## src/rtl/rr_grant_arbiter.sv

```systemverilog
// Round-robin arbiter: NREQ requesters share one resource, grant locked until the holder releases.
// Optional forced release after MAX_HOLD grant cycles when ARB_TIMEOUT_EN is defined.
module rr_grant_arbiter #(
  parameter int NREQ     = 16,
  parameter int IDX_W    = 4,
  parameter int MAX_HOLD = 8
) (
  input  logic             clk,
  input  logic             rst_n,
  input  logic [NREQ-1:0]  req,
  output logic [NREQ-1:0]  grant,
  output logic [IDX_W-1:0] grant_idx,
  output logic             grant_valid,
  output logic             timeout
);

  typedef enum logic {IDLE, BUSY} state_t;

  state_t            state_q, state_d;
  logic [IDX_W-1:0]  ptr_q, ptr_d;
  logic [IDX_W-1:0]  idx_q, idx_d;
  logic [NREQ-1:0]   grant_q, grant_d;
  logic              valid_q;
  logic              found;
  logic [IDX_W-1:0]  pick_idx;
  logic [IDX_W-1:0]  cand;
  logic              timeout_d;

`ifdef ARB_TIMEOUT_EN
  localparam int HOLD_W = $clog2(MAX_HOLD);
  logic [HOLD_W-1:0] hold_q, hold_d;
  logic              timeout_q;
`endif

  // First set request scanning upward from ptr with wrap; the last holder sits at the back.
  always_comb begin
    found    = 1'b0;
    pick_idx = '0;
    cand     = '0;
    for (int i = 0; i < NREQ; i++) begin
      cand = IDX_W'((int'(ptr_q) + i) % NREQ);
      if (!found && req[cand]) begin
        found    = 1'b1;
        pick_idx = cand;
      end
    end
  end

  always_comb begin
    state_d   = state_q;
    idx_d     = idx_q;
    ptr_d     = ptr_q;
    timeout_d = 1'b0;
`ifdef ARB_TIMEOUT_EN
    hold_d    = hold_q;
`endif
    case (state_q)
      IDLE: begin
        if (found) begin
          state_d = BUSY;
          idx_d   = pick_idx;
`ifdef ARB_TIMEOUT_EN
          hold_d  = '0;
`endif
        end
      end
      BUSY: begin
        if (!req[idx_q]) begin
          state_d = IDLE;
          ptr_d   = idx_q + IDX_W'(1);
        end
`ifdef ARB_TIMEOUT_EN
        // hold_q counts completed grant cycles minus one, so release lands after MAX_HOLD visible cycles.
        else if (hold_q == HOLD_W'(MAX_HOLD - 1)) begin
          state_d   = IDLE;
          ptr_d     = idx_q + IDX_W'(1);
          timeout_d = 1'b1;
        end else begin
          hold_d = hold_q + HOLD_W'(1);
        end
`endif
      end
      default: state_d = IDLE;
    endcase
  end

  // 4-to-16 decode of the next index, gated by the next state.
  for (genvar g = 0; g < NREQ; g++) begin : g_dec
    assign grant_d[g] = (state_d == BUSY) && (idx_d == IDX_W'(g));
  end

  always_ff @(posedge clk or negedge rst_n) begin
    if (!rst_n) begin
      state_q <= IDLE;
      ptr_q   <= '0;
      idx_q   <= '0;
      grant_q <= '0;
      valid_q <= 1'b0;
    end else begin
      state_q <= state_d;
      ptr_q   <= ptr_d;
      idx_q   <= idx_d;
      grant_q <= grant_d;
      valid_q <= (state_d == BUSY);
    end
  end

`ifdef ARB_TIMEOUT_EN
  always_ff @(posedge clk or negedge rst_n) begin
    if (!rst_n) begin
      hold_q    <= '0;
      timeout_q <= 1'b0;
    end else begin
      hold_q    <= hold_d;
      timeout_q <= timeout_d;
    end
  end

  assign timeout = timeout_q;
`else
  logic unused_timeout;
  assign unused_timeout = timeout_d;
  assign timeout        = 1'b0;
`endif

  assign grant       = grant_q;
  assign grant_idx   = idx_q;
  assign grant_valid = valid_q;

endmodule

```

## config.mk

```make
export PLATFORM = ihp-sg13g2
export DESIGN_NAME = rr_grant_arbiter
export DESIGN_NICKNAME = d
export VERILOG_FILES = /design/src/rtl/rr_grant_arbiter.sv
export SDC_FILE = /design/constraint.sdc
export NUM_CORES = 1
export LEC_CHECK = 0
export BUFFER_PORTS_ARGS = -buffer_cell sg13g2_buf_4
export CORE_UTILIZATION = 57
export CTS_CLUSTER_DIAMETER = 50
export DETAILED_ROUTE_END_ITERATION = 10
export HOLD_SLACK_MARGIN = 0.03
export PLACE_DENSITY = 0.8
export SLEW_MARGIN = 10
export SYNTH_ARGS = -nofsm -noshare
export SYNTH_HDL_FRONTEND = slang
export SYNTH_SLANG_ARGS = --single-unit
```

## constraint.sdc

```tcl
create_clock -name clk -period 2.2 [get_ports clk]
set_input_delay 0.11 -clock clk [delete_from_list [all_inputs] [get_ports clk]]
set_output_delay 0.11 -clock clk [all_outputs]
set_load 0.05 [all_outputs]
```

======== Word-level counts from Yosys, hierarchy flattened ========
Cells that the tools add are included.
storage, ports and cells
  register bits ........................... 25
  bits of input ports ..................... 18
  output and inout bits ................... 22
  word-level logic and storage cells ...... 173
cells by class
  add/subtract/negate cells ............... 16
  $lt $le $gt $ge ......................... 17
  equal/unequal tests ..................... 15
  multiplexer cells ....................... 71
  bitwise operators ....................... 2
  reduce and logical (&&, ||, !) cells .... 48
operators with widths
  kind                   number
  $lt A4 B5 Y1 const B   17
  $mux W4                18
  $bmux W1 S4            17
  $mux W1                35
  $add A4 B4 Y4 const B  8
  $eq A4 B4 Y1 const B   8
  $logic_and A1 B1 Y1    31
  $add A4 B3 Y4 const B  4
  $eq A4 B3 Y1 const B   4
  $logic_not A1 Y1       15
  $add A4 B1 Y4 const B  2
  $add A4 B2 Y4 const B  2
  $eq A4 B2 Y1 const B   2
  $eq A4 B1 Y1 const B   1
  $logic_not A4 Y1       1
  $not A1 Y1             2
  $pmux W1 S2            1
  $reduce_and A2 Y1      1

======== Logic depth before layout (Yosys ltp) ========
Gate-level depths: netlist (run 1).
  word-level depth ........................ 52
  depth in mapped cells ................... 17
  depth with buffers taken out ............ 11

======== Worst setup path after synthesis (run 1) ========
No wires, ideal clock.
  kind .................................... flip-flop to flip-flop
  from .................................... reg ptr_q[1]
  to ...................................... reg grant_q[4] (netlist: grant[4])
  setup time .............................. 0.119 ns
  data arrival time ....................... 2.179 ns
  data required time ...................... 2.081 ns
  setup slack ............................. -0.098 ns
  stages on the path, launching flop included .. 14
  path buffers ............................ 3
  period minus slack after synthesis ...... 2.298 ns
  cells stage by stage .................... dfrbpq_1 buf_8 buf_16 nand2_2 xnor2_1 mux4_1 a221oi_1 buf_4 nand4_1 nor4_2 o21ai_1 and2_1 a221oi_1 and3_1
on the way
  word-level cells in the longest chain between the ends .. 52
  elaborated cells between the ends (all ways) .. 115
  those cells by class .................... add/sub (15); eq/ne (1); mux (68); reduce/logical (31)
RTL lines
  element                                                                 line  RTL
  start: declaration                                                      20    logic [IDX_W-1:0] ptr_q, ptr_d;
  start signal: assignment                                                101   ptr_q <= ptr_d;
  parallel branches: the longest is 51 deep, another holds $add A4 B1 Y4  -
  $logic_and A1 B1 Y1 *                                                   89    assign grant_d[g] = (state_d == BUSY) && (idx_d == IDX_W'(g));
  named net grant_d[4]                                                    22    logic [NREQ-1:0] grant_q, grant_d;
  end signal: assignment                                                  103   grant_q <= grant_d;
  end: declaration                                                        22
Mark *: on every way through the listed nets, which the timed path passes. The select of a mux whose other input is x is not followed.
A chain may end at the register's enable or synchronous reset.

======== Final worst setup path (run 1) ========
  from .................................... reg ptr_q[1]
  to ...................................... reg grant_q[9] (netlist: grant[9])
on the way
  word-level cells in the longest chain between the ends .. 52
  elaborated cells between the ends (all ways) .. 115
  those cells by class .................... add/sub (15); eq/ne (1); mux (68); reduce/logical (31)
RTL lines
  element                                                                 line  RTL
  parallel branches: the longest is 48 deep, another holds $add A4 B1 Y4  -
  $mux W4 *                                                               59    if (found) begin
  $mux W4 *                                                               57    case (state_q)
  named net idx_d[1]                                                      21    logic [IDX_W-1:0] idx_q, idx_d;
  $eq A4 B4 Y1 *                                                          89
  $logic_and A1 B1 Y1 *                                                   89
  named net grant_d[9]                                                    22
Marks and branches as above.

==> results by group, run 1 <==
Status
  – Status: finished with violations
  – Failing checks: negative setup slack

Placed design
  – Placed inst area: 0.00843 mm²
  – Dpl cells: 669
  – GPL Wtd Cong: 0.580
  – Hpwl dp: 16.0 mm
  – PortBufs: 38

GRT
  – Initial antenna violation count: 0
  – Grt total ovfl: 0
  – Pin count of the biggest net entering global routing: 9
  – First-pass GRT wire length: 31.9 mm
  – GRT Overall Usage: 13.8%
  – Vias in the first global route: 4743

Clock tree
  – Total CTS buffers: 5
  – CTS HTree Levels: 2
  – Longest Clk Path Bufs: 2
  – Root Driver: buf_4
  – CTS tree: built
  – Skew-Pair Late Insertion Delay: 200 ps
  – Sink Count: 25
  – Worst-path clk slew: 50 ps
  – # hold bufs at CTS: 0

Setup path
  – R2R Setup Slk: -370 ps
  – CP Data Required Time: 2240 ps
  – Startpoint types: flip-flop
  – Setup CP Type: flip-flop to flip-flop
  – FF-to-FF path depth: 16
  – CP max FO: 6
  – Reg-to-Reg End: grant[9]
  – Signal arrival time at the worst endpoint: 2610 ps
  – RR Startpoint: ptr_q[1]
  – CP endpoint kind: flip-flop

Timing
  – Final setup margin: -367 ps
  – Setup violations, final: 20
  – Min Tclk post-route: 2570 ps
  – Slew HR: 88.1%
  – RSZ-0062 raised after global routing: yes
  – Final Max Slew Viols: 0
  – Period Utilization, post-route: 117%
  – Skew final: 3.58 ps
  – Final hold viol count: 0
  – Worst slew pin tran: 300 ps
  – Max Fclk: 0.390 GHz
  – Max-fanout violation count: 0

Routing
  – Metal2 Wirelength: 9.48 mm
  – Wire per inst: 32.1 µm
  – Routed wl Metal3: 8.64 mm
  – Vias per std cell: 7.56
  – DRC viols: 0
  – DR iter-0 viols: 932
  – Total length of routed Metal4 wires: 5.13 mm
  – TritonRoute pass-1 iters: 5
  – Antenna Nets Post-Route: 0
  – Final WL: 23.4 mm
  – Routed via count: 5513

Die
  – Die width: 144 µm
  – Die Height: 144 µm
  – Core Area: 0.0115 mm²
  – Initial core utilization: 58.8%
  – Die area: 0.0207 mm²
  – Tap cells: 0
  – Num ports: 40
  – Row count: 28

Layout
  – Final Util: 80.5%
  – Fin cells: 729
  – Post-layout net count: 746
  – Area Overhead vs Synth: 37.0%
  – Share of cells above drive strength 1: 21.4%
  – Final Cell Area: 0.00924 mm²
  – Antenna Cells: 0

Logic synthesis
  – Post-synth top flop: dfrbpq_1
  – Synthesis warning total: 1
  – Mapped cell area: 0.00675 mm²
  – Largest area contributor in the netlist: dfrbpq_1
  – Cell with the most instances after synthesis: o21ai_1
  – Register area share after synthesis: 18.2%
  – Area share of the largest cell type after synthesis: 18.2%
  – Synth Register Bits: 25
  – Post-Syn Nets: 500
  – Most frequent cells after synthesis: 36 x o21ai_1, 35 x mux2_1, 33 x nand2_1, 32 x buf_1, 28 x nand3_1
  – Yosys cell types: 41
  – Cells after synthesis: 482
  – Synth top area cells: dfrbpq_1 18%, mux4_1 14%, mux2_1 9.4%
  – Syn_area_per_cell: 14.0 µm²

Min path
  – Hold Crit Class: input port to async pin

Flow run
  – MaxCap Viol Count: 0
## what timing repair did
item / in CTS / in global routing
pin swaps: 33 / 37
setup endpoints to repair: 20 / 21
setup buffers: 28 / 28
gates resized for setup: 40 / 22
## cell usage in the layout (no fill, tap or decap), types with 7 or more instances in the layout
cell      count
and3_1       11
buf_2        41
nand3_1      28
xnor2_1      11
nor3_1       13
nor2_1       20
buf_8        14
nor2b_1      13
dfrbpq_1     22
a21oi_1      23
a221oi_1     19
inv_1        22
nor4_2       12
mux4_1       25
nand2_1      30
or2_1         7
buf_4        53
mux2_1       30
and2_1       19
buf_1       190
o21ai_1      36
a22oi_1      16
## flip-flops by register name (all words and copies together) (netlist names)
register	cells
grant	16
grant_idx	4
ptr_q	4
grant_valid	1
## cells by family after synthesis
| group | Yosys count | synth area share [%] |
|---|---|---|
| AND/OR/NAND/NOR | 203 | 28.9 |
| AO/OA/AOI/OAI | 102 | 16.1 |
| buffers and inverters | 78 | 10.3 |
| other | 1 | 0.108 |
| XOR/XNOR | 12 | 2.58 |
| flip-flops | 25 | 18.2 |
| multiplexers | 61 | 23.8 |
## critical path, cell delays in order, from the launching register on
cell	delay, ps
dfrbpq_2	230
buf_8	100
nand3_1	80
buf_4	110
xnor2_1	150
buf_2	130
mux4_1	140
nor3_2	70
buf_1	90
a221oi_1	220
o21ai_1	140
a221oi_1	250
a221oi_1	170
nor3_2	210
inv_4	70
buf_8	90
nor4_2	160
## stage by stage
step / worst slack (ps) / TNS [ps] / hold WS [ps]
floorplan: -51.0 / -546 / 207
global placement: -188 / -2170 / 301
detailed placement: -291 / -3960 / 303
CTS: -80.4 / -1070 / 92.8
global route: -473 / -7550 / 86.1
finish: -367 / -5300 / 104
## area by class of cell
type,instances,area [µm²]
fillers,427,2240
clock buffers,5,72.6
repair buffers,293,2780
tie cells,1,7.26
multi-input cells,378,4990
flip-flops and latches,25,1230
inverters,24,147
clock inverters,3,16.3
## worst max path at each step
| stage | startpoint | slack (ps) | end | depth (start not counted) |
|---|---|---|---|---|
| after floorplan | ptr_q[1] | -50 | grant[14] | 13 |
| after CTS | ptr_q[1] | -80 | grant[10] | 15 |
| after global routing | ptr_q[0] | -470 | grant[9] | 16 |
| final | ptr_q[1] | -370 | grant[9] | 16 |
| after global placement | ptr_q[0] | -190 | grant[11] | 15 |
| after detailed placement | ptr_q[1] | -290 | grant[1] | 14 |
## per-layer routing
metal / vias to the layer above / share of wire (%) / track usage, %
Metal3: 725 / 37 / 18.4
Metal1: 2322 / - / -
Metal5: - / 0.56 / 0
Metal2: 2440 / 41 / 35.4
Metal4: 26 / 22 / 3.62
Power of run 1 is not shown: default switching activity piles up to over one toggle a cycle in this logic, so the estimate is an artifact.
==> inputs of run 2 (changes only) <==
- CORE_UTILIZATION: 57 -> 63
- PLACE_DENSITY: 0.8 -> 0.84
- RECOVER_POWER: unset -> 100
- clock period: 2.2 -> 3.1 ns (I/O delays scaled with it)
==> run 2 against run 1 <==
The flow now finishes without violations. Critical path depth unchanged. Sequential share of layout area is 3.8 points higher. Worst hold slack improved by 150 ps. Largest cell class unchanged. Highest routed layer unchanged.
==> results by group, run 2 (synthesized netlist as in run 1, its figures left out) <==
Setup path
  – CP Launch Point: ptr_q[1] (unchanged)
  – Slowest CP cell: mux2_1 (was a221oi_1)
  – Reg-to-Reg End: grant[0] (was grant[9])
  – R2R Setup Slk: 250 ps (was -370 ps)
  – CP Data Required Time: 3180 ps (was 2240 ps)
  – CP endpoint kind: flip-flop (unchanged)
  – RR Startpoint: ptr_q[1] (unchanged)
  – CP max FO: 8 (was 6)
  – Signal arrival time at the worst endpoint: 2930 ps (was 2610 ps)
  – Crit-path most repeated cell: buf_1 (was a221oi_1)
  – Startpoint types: flip-flop (unchanged)
  – Critical path, cell by cell: buf_1, buf_1, mux2_1, mux2_1, mux4_1, nor3_2, nand3_1, buf_4, buf_4, nor4_2, or2_1, and2_1, a21oi_2, inv_1, buf_1, nor4_1 (was buf_8, nand3_1, buf_4, xnor2_1, buf_2, mux4_1, nor3_2, buf_1, a221oi_1, o21ai_1, a221oi_1, a221oi_1, nor3_2, inv_4, buf_8, nor4_2)
  – FF-to-FF path depth: 16 (unchanged)
  – Max stage delay on crit path: 280 ps (was 250 ps)
  – Setup CP Type: flip-flop to flip-flop (unchanged)

Placed design
  – Placed inst area: 0.00717 mm² (was 0.00843 mm²)
  – PortBufs: 38 (unchanged)
  – Post-Place Worst Slack: 225 ps (was -291 ps)
  – Hpwl dp: 13.6 mm (was 16.0 mm)
  – Dpl cells: 520 (was 669)
  – GPL Wtd Cong: 0.611 (was 0.580)

Clock tree
  – Longest Clk Path Bufs: 2 (unchanged)
  – Worst-path clk slew: 50 ps (about the same)
  – # hold bufs at CTS: 0 (unchanged)
  – CTS tree: built (unchanged)
  – Root Driver: buf_4 (unchanged)
  – Total CTS buffers: 5 (unchanged)
  – CTS HTree Levels: 2 (unchanged)
  – Sink Count: 25 (unchanged)
  – Skew-Pair Late Insertion Delay: 200 ps (about the same)

Die
  – Num ports: 40 (unchanged)
  – Tap cells: 0 (unchanged)
  – Die width: 138 µm (was 144 µm)
  – Die Height: 138 µm (was 144 µm)
  – Core Area: 0.0105 mm² (was 0.0115 mm²)
  – Row count: 27 (was 28)
  – Initial core utilization: 64.0% (was 58.8%)
  – Die area: 0.0192 mm² (was 0.0207 mm²)

Flow run
  – MaxCap Viol Count: 0 (unchanged)

Routing
  – Total length of routed Metal4 wires: 2.23 mm (was 5.13 mm)
  – DR iter-0 viols: 466 (was 932)
  – DRC viols: 0 (unchanged)
  – Final WL: 16.8 mm (was 23.4 mm)
  – Antenna Nets Post-Route: 0 (unchanged)
  – Wire per inst: 31.5 µm (was 32.1 µm)
  – Vias per std cell: 7.87 (was 7.56)
  – Routed wl Metal3: 7.11 mm (was 8.64 mm)
  – Routed via count: 4205 (was 5513)
  – TritonRoute pass-1 iters: 5 (unchanged)
  – Metal2 Wirelength: 7.38 mm (was 9.48 mm)

Timing
  – Final Max Slew Viols: 0 (unchanged)
  – Period Utilization, post-route: 91.9% (was 117%)
  – Max-fanout violation count: 0 (unchanged)
  – RSZ-0062 raised after global routing: no (was yes)
  – Slew HR: 84.0% (was 88.1%)
  – Worst slew pin tran: 400 ps (was 300 ps)
  – Max Fclk: 0.351 GHz (was 0.390 GHz)
  – Min Tclk post-route: 2850 ps (was 2570 ps)
  – Setup violations, final: 0 (was 20)
  – Skew final: 4.28 ps (was 3.58 ps)
  – Final setup margin: 252 ps (was -367 ps)
  – Setup tns final: 0 ps (was -5300 ps)
  – Final hold viol count: 0 (unchanged)
  – Worst hold slack: 252 ps (was 104 ps)

Pwr
  – Leak Pwr: 251 nW
  – Psw: 0.00190 W
  – Peak VDD IR: 4.17 mV
  – Logic pwr share: 79.2%
  – PD cells: 526 mW/mm²
  – Sequential power share: 17.2%
  – Clock share of power: 3.6%
  – Switching part of the total: 50.5%
  – Internal power: 0.00187 W

Layout
  – Fin cells: 534 (was 729)
  – Area Overhead vs Synth: 6.24% (was 37.0%)
  – FF+latch area: 0.00122 mm² (was 0.00123 mm²)
  – Post-layout net count: 551 (was 746)
  – Commonest non-fill, non-tap cell in the layout: buf_1 (unchanged)
  – Final Cell Area: 0.00717 mm² (was 0.00924 mm²)
  – Multi-input logic area: 0.00483 mm² (was 0.00499 mm²)
  – Most frequent cells in the layout: 72 x buf_1, 36 x o21ai_1, 35 x mux2_1 (was 190 x buf_1, 53 x buf_4, 41 x buf_2)
  – Share of cells above drive strength 1: 8.99% (was 21.4%)
  – Filler cell count: 521 (was 427)
  – Antenna Cells: 0 (unchanged)
  – Largest register FFs: 16 (unchanged)

GRT
  – Vias in the first global route: 3907 (was 4743)
  – GRT Overall Usage: 11.7% (was 13.8%)
  – Initial antenna violation count: 0 (unchanged)
  – Grt total ovfl: 0 (unchanged)
  – First-pass GRT wire length: 26.0 mm (was 31.9 mm)
  – Pin count of the biggest net entering global routing: 9 (unchanged)

Min path
  – Hold Crit Class: input port to async pin (unchanged)

Status
  – Status: completed (was finished with violations)
==> run 2: power groups by stage <==
stage               Sequential (W)  Clock [W]  Combinational, W
global placement          0.000656          0           0.00283
finish                    0.000649   0.000136           0.00299
global route              0.000658   0.000152           0.00320
detailed placement        0.000659          0           0.00289
CTS                       0.000652   0.000138           0.00291
floorplan                 0.000728          0           0.00222
==> run 2: how the worst max path moves through the flow <==
stage | end | slack, ps | depth (start not counted)
final | grant[0] | 250 | 16
after global routing | grant[1] | 5 | 16
after CTS | grant[4] | 210 | 12
after detailed placement | grant[4] | 230 | 12
after global placement | grant[4] | 350 | 12
after floorplan | grant[4] | 800 | 13
==> run 2: metrics by stage <==
step	util (%)	total power (W)
after floorplan	-	0.00295
after global placement	68.1	0.00349
after detailed placement	68.1	0.00355
after CTS	68.9	0.00369
after global routing	68.0	0.00401
final	68.0	0.00377
==> run 2: what timing repair did <==
item | 4_1_cts | 5_1_grt
setup buffers | 0 | 6
gates resized for setup | 0 | 1
setup endpoints to repair | 0 | 8
==> run 2: layout make-up <==
class | instances | share of cell area (%)
Multi-Input combinational cell | 378 | 67.4
Sequential cell | 25 | 17.1
Timing Repair Buffer | 98 | 12.2
Inverter | 24 | 1.95
Clock buffer | 5 | 1.01
Clock inverter | 3 | 0.228
Tie cell | 1 | 0.101
==> run 2: layer usage <==
layer / up-vias / GRT usage, % / part of all wire [%]
Metal1: 1923 / - / -
Metal2: 1956 / 29.7 / 44
Metal3: 318 / 16.8 / 42
Metal4: 8 / 2.16 / 13
Metal5: - / 0.0186 / 0.46
==> run 2: worst max-delay path: cells and delay by family, from the launching register on <==
kind            cells  cell delay, ps
mux                 3             750
simple gates        6             890
flops               1             250
buf+inv             6             800
compound gates      1              50
Power figures use the tool's default switching activity.
==> inputs of run 3 (changes only) <==
- CORE_MARGIN: unset -> 17
- SKIP_CTS_REPAIR_TIMING: unset -> 1
==> run 3 against run 2 <==
Routed wire length grew 1.6%. Critical path depth shrank 4. Die area is 1.4% lower. Clock-buffer cell count did not move. Sequential share of layout area rose by 0.10 points. Total power hardly changed. Combinational power hardly changed. Non-clock buffer count fell by 2. Highest routed layer unchanged.
==> results by group, run 3 (synthesized netlist as in run 1, its figures left out) <==
Status
  – Status: completed (unchanged)

Pwr
  – PD cells: 530 mW/mm² (was 526 mW/mm²)
  – Peak VDD IR: 5.91 mV (was 4.17 mV)
  – Total power draw: 0.00377 W (about the same)
  – Leak Pwr: 220 nW (was 251 nW)

Flow run
  – MaxCap Viol Count: 0 (unchanged)

GRT
  – GRT Overall Usage: 12.0% (was 11.7%)
  – Grt total ovfl: 0 (unchanged)
  – Initial antenna violation count: 0 (unchanged)
  – First-pass GRT wire length: 26.2 mm (was 26.0 mm)
  – Pin count of the biggest net entering global routing: 9 (unchanged)
  – Vias in the first global route: 3856 (was 3907)

Timing
  – Setup tns final: 0 ps (unchanged)
  – RSZ-0062 raised after global routing: no (unchanged)
  – Worst slew pin tran: 325 ps (was 400 ps)
  – Final hold viol count: 0 (unchanged)
  – Max-fanout violation count: 0 (unchanged)
  – Min Tclk post-route: 2890 ps (was 2850 ps)
  – Max Fclk: 0.346 GHz (was 0.351 GHz)
  – Final Max Slew Viols: 0 (unchanged)
  – Slew HR: 87.0% (was 84.0%)
  – Setup violations, final: 0 (unchanged)
  – Skew final: 9.12 ps (was 4.28 ps)
  – Period Utilization, post-route: 93.2% (was 91.9%)

Clock tree
  – Skew-Pair Late Insertion Delay: 200 ps (about the same)
  – CTS tree: built (unchanged)
  – Longest Clk Path Bufs: 2 (unchanged)
  – CTS HTree Levels: 2 (unchanged)
  – Root Driver: buf_4 (unchanged)
  – Worst-path clk slew: 50 ps (about the same)
  – Sink Count: 25 (unchanged)
  – Total CTS buffers: 5 (unchanged)

Setup path
  – Startpoint types: flip-flop (unchanged)
  – CP endpoint kind: flip-flop (unchanged)
  – CP max FO: 8 (unchanged)
  – CP Data Required Time: 3180 ps (about the same)
  – Setup CP Type: flip-flop to flip-flop (unchanged)
  – Signal arrival time at the worst endpoint: 2970 ps (was 2930 ps)

Die
  – Die width: 137 µm (was 138 µm)
  – Initial core utilization: 66.5% (was 64.0%)
  – Core Area: 0.0101 mm² (was 0.0105 mm²)
  – Die area: 0.0189 mm² (was 0.0192 mm²)
  – Die Height: 137 µm (was 138 µm)
  – Num ports: 40 (unchanged)
  – Tap cells: 0 (unchanged)
  – Row count: 26 (was 27)

Layout
  – Antenna Cells: 0 (unchanged)
  – Share of cells above drive strength 1: 8.27% (was 8.99%)
  – Final Cell Area: 0.00713 mm² (was 0.00717 mm²)
  – Most frequent cells in the layout: 74 x buf_1, 36 x o21ai_1, 35 x mux2_1 (was 72 x buf_1, 36 x o21ai_1, 35 x mux2_1)
  – Commonest non-fill, non-tap cell in the layout: buf_1 (unchanged)
  – Largest register FFs: 16 (unchanged)
  – Area Overhead vs Synth: 5.62% (was 6.24%)
  – Final Util: 70.3% (was 68.0%)
  – Filler cell count: 525 (was 521)
  – Post-layout net count: 549 (was 551)

Placed design
  – PortBufs: 38 (unchanged)
  – Hpwl dp: 14.0 mm (was 13.6 mm)
  – GPL Wtd Cong: 0.577 (was 0.611)
  – Placed inst area: 0.00718 mm² (was 0.00717 mm²)

Routing
  – Metal2 Wirelength: 7.63 mm (was 7.38 mm)
  – DRC viols: 0 (unchanged)
  – TritonRoute pass-1 iters: 4 (was 5)
  – Routed via count: 4189 (was 4205)
  – Routed wl Metal3: 7.48 mm (was 7.11 mm)
  – DR iter-0 viols: 510 (was 466)
  – Wire per inst: 32.1 µm (was 31.5 µm)
  – Total length of routed Metal4 wires: 1.90 mm (was 2.23 mm)
  – Final WL: 17.1 mm (was 16.8 mm)
  – Vias per std cell: 7.87 (about the same)
  – Antenna Nets Post-Route: 0 (unchanged)

Min path
  – Hold Crit Class: input port to async pin (unchanged)
## run 3: worst paths after layout
kind	from	to	slack, ps	cells past startpoint
max in group asynchronous	rst_n	grant[4]	2410	3
max reg2reg	ptr_q[2]	grant[5]	210	12
min reg2reg	grant_idx[2]	ptr_q[2]	480	3
max	ptr_q[2]	grant[5]	210	12
min in group clk	grant_idx[2]	ptr_q[2]	480	3
min	rst_n	grant[8]	200	1
## run 3: final cells by class
cell class / instances / area [µm²] / share of cell area (%)
clock inverter: 3 / 16.3 / 0.229
tie: 1 / 7.26 / 0.102
multi-input combinational: 378 / 4820 / 67.6
inverter: 24 / 142 / 1.99
timing repair buffer: 96 / 844 / 11.8
sequential: 25 / 1220 / 17.2
clock buffer: 5 / 72.6 / 1.02
## run 3: worst max-delay path, cell delays in order, from the launching register on
cell,delay (ps)
dfrbpq_1,280
buf_1,180
buf_1,200
or2_1,190
o21ai_1,80
a221oi_1,310
a22oi_1,300
nand3b_1,260
nor4_1,200
or4_1,140
o21ai_1,110
a221oi_1,300
and3_1,200
## run 3: routing by layer
layer,global-route usage (%),part of all wire (%),vias to the layer above
Metal1,-,-,1915
Metal2,30.5,45,1947
Metal3,18.1,44,317
Metal4,0.905,11,10
Metal5,0,0.27,-
## run 3: stage by stage
stage	hold WS (ps)	setup slack (ps)	cells
2_1_floorplan	252	802	482
3_3_place_gp	349	463	523
3_5_place_dp	349	323	523
4_1_cts	150	303	531
5_1_grt	219	2.72	532
6_report	203	211	532
## run 3: power by group
group          internal [W]  switching, W
logic               0.00121       0.00178
registers          0.000582     0.0000649
clock network     0.0000627     0.0000767
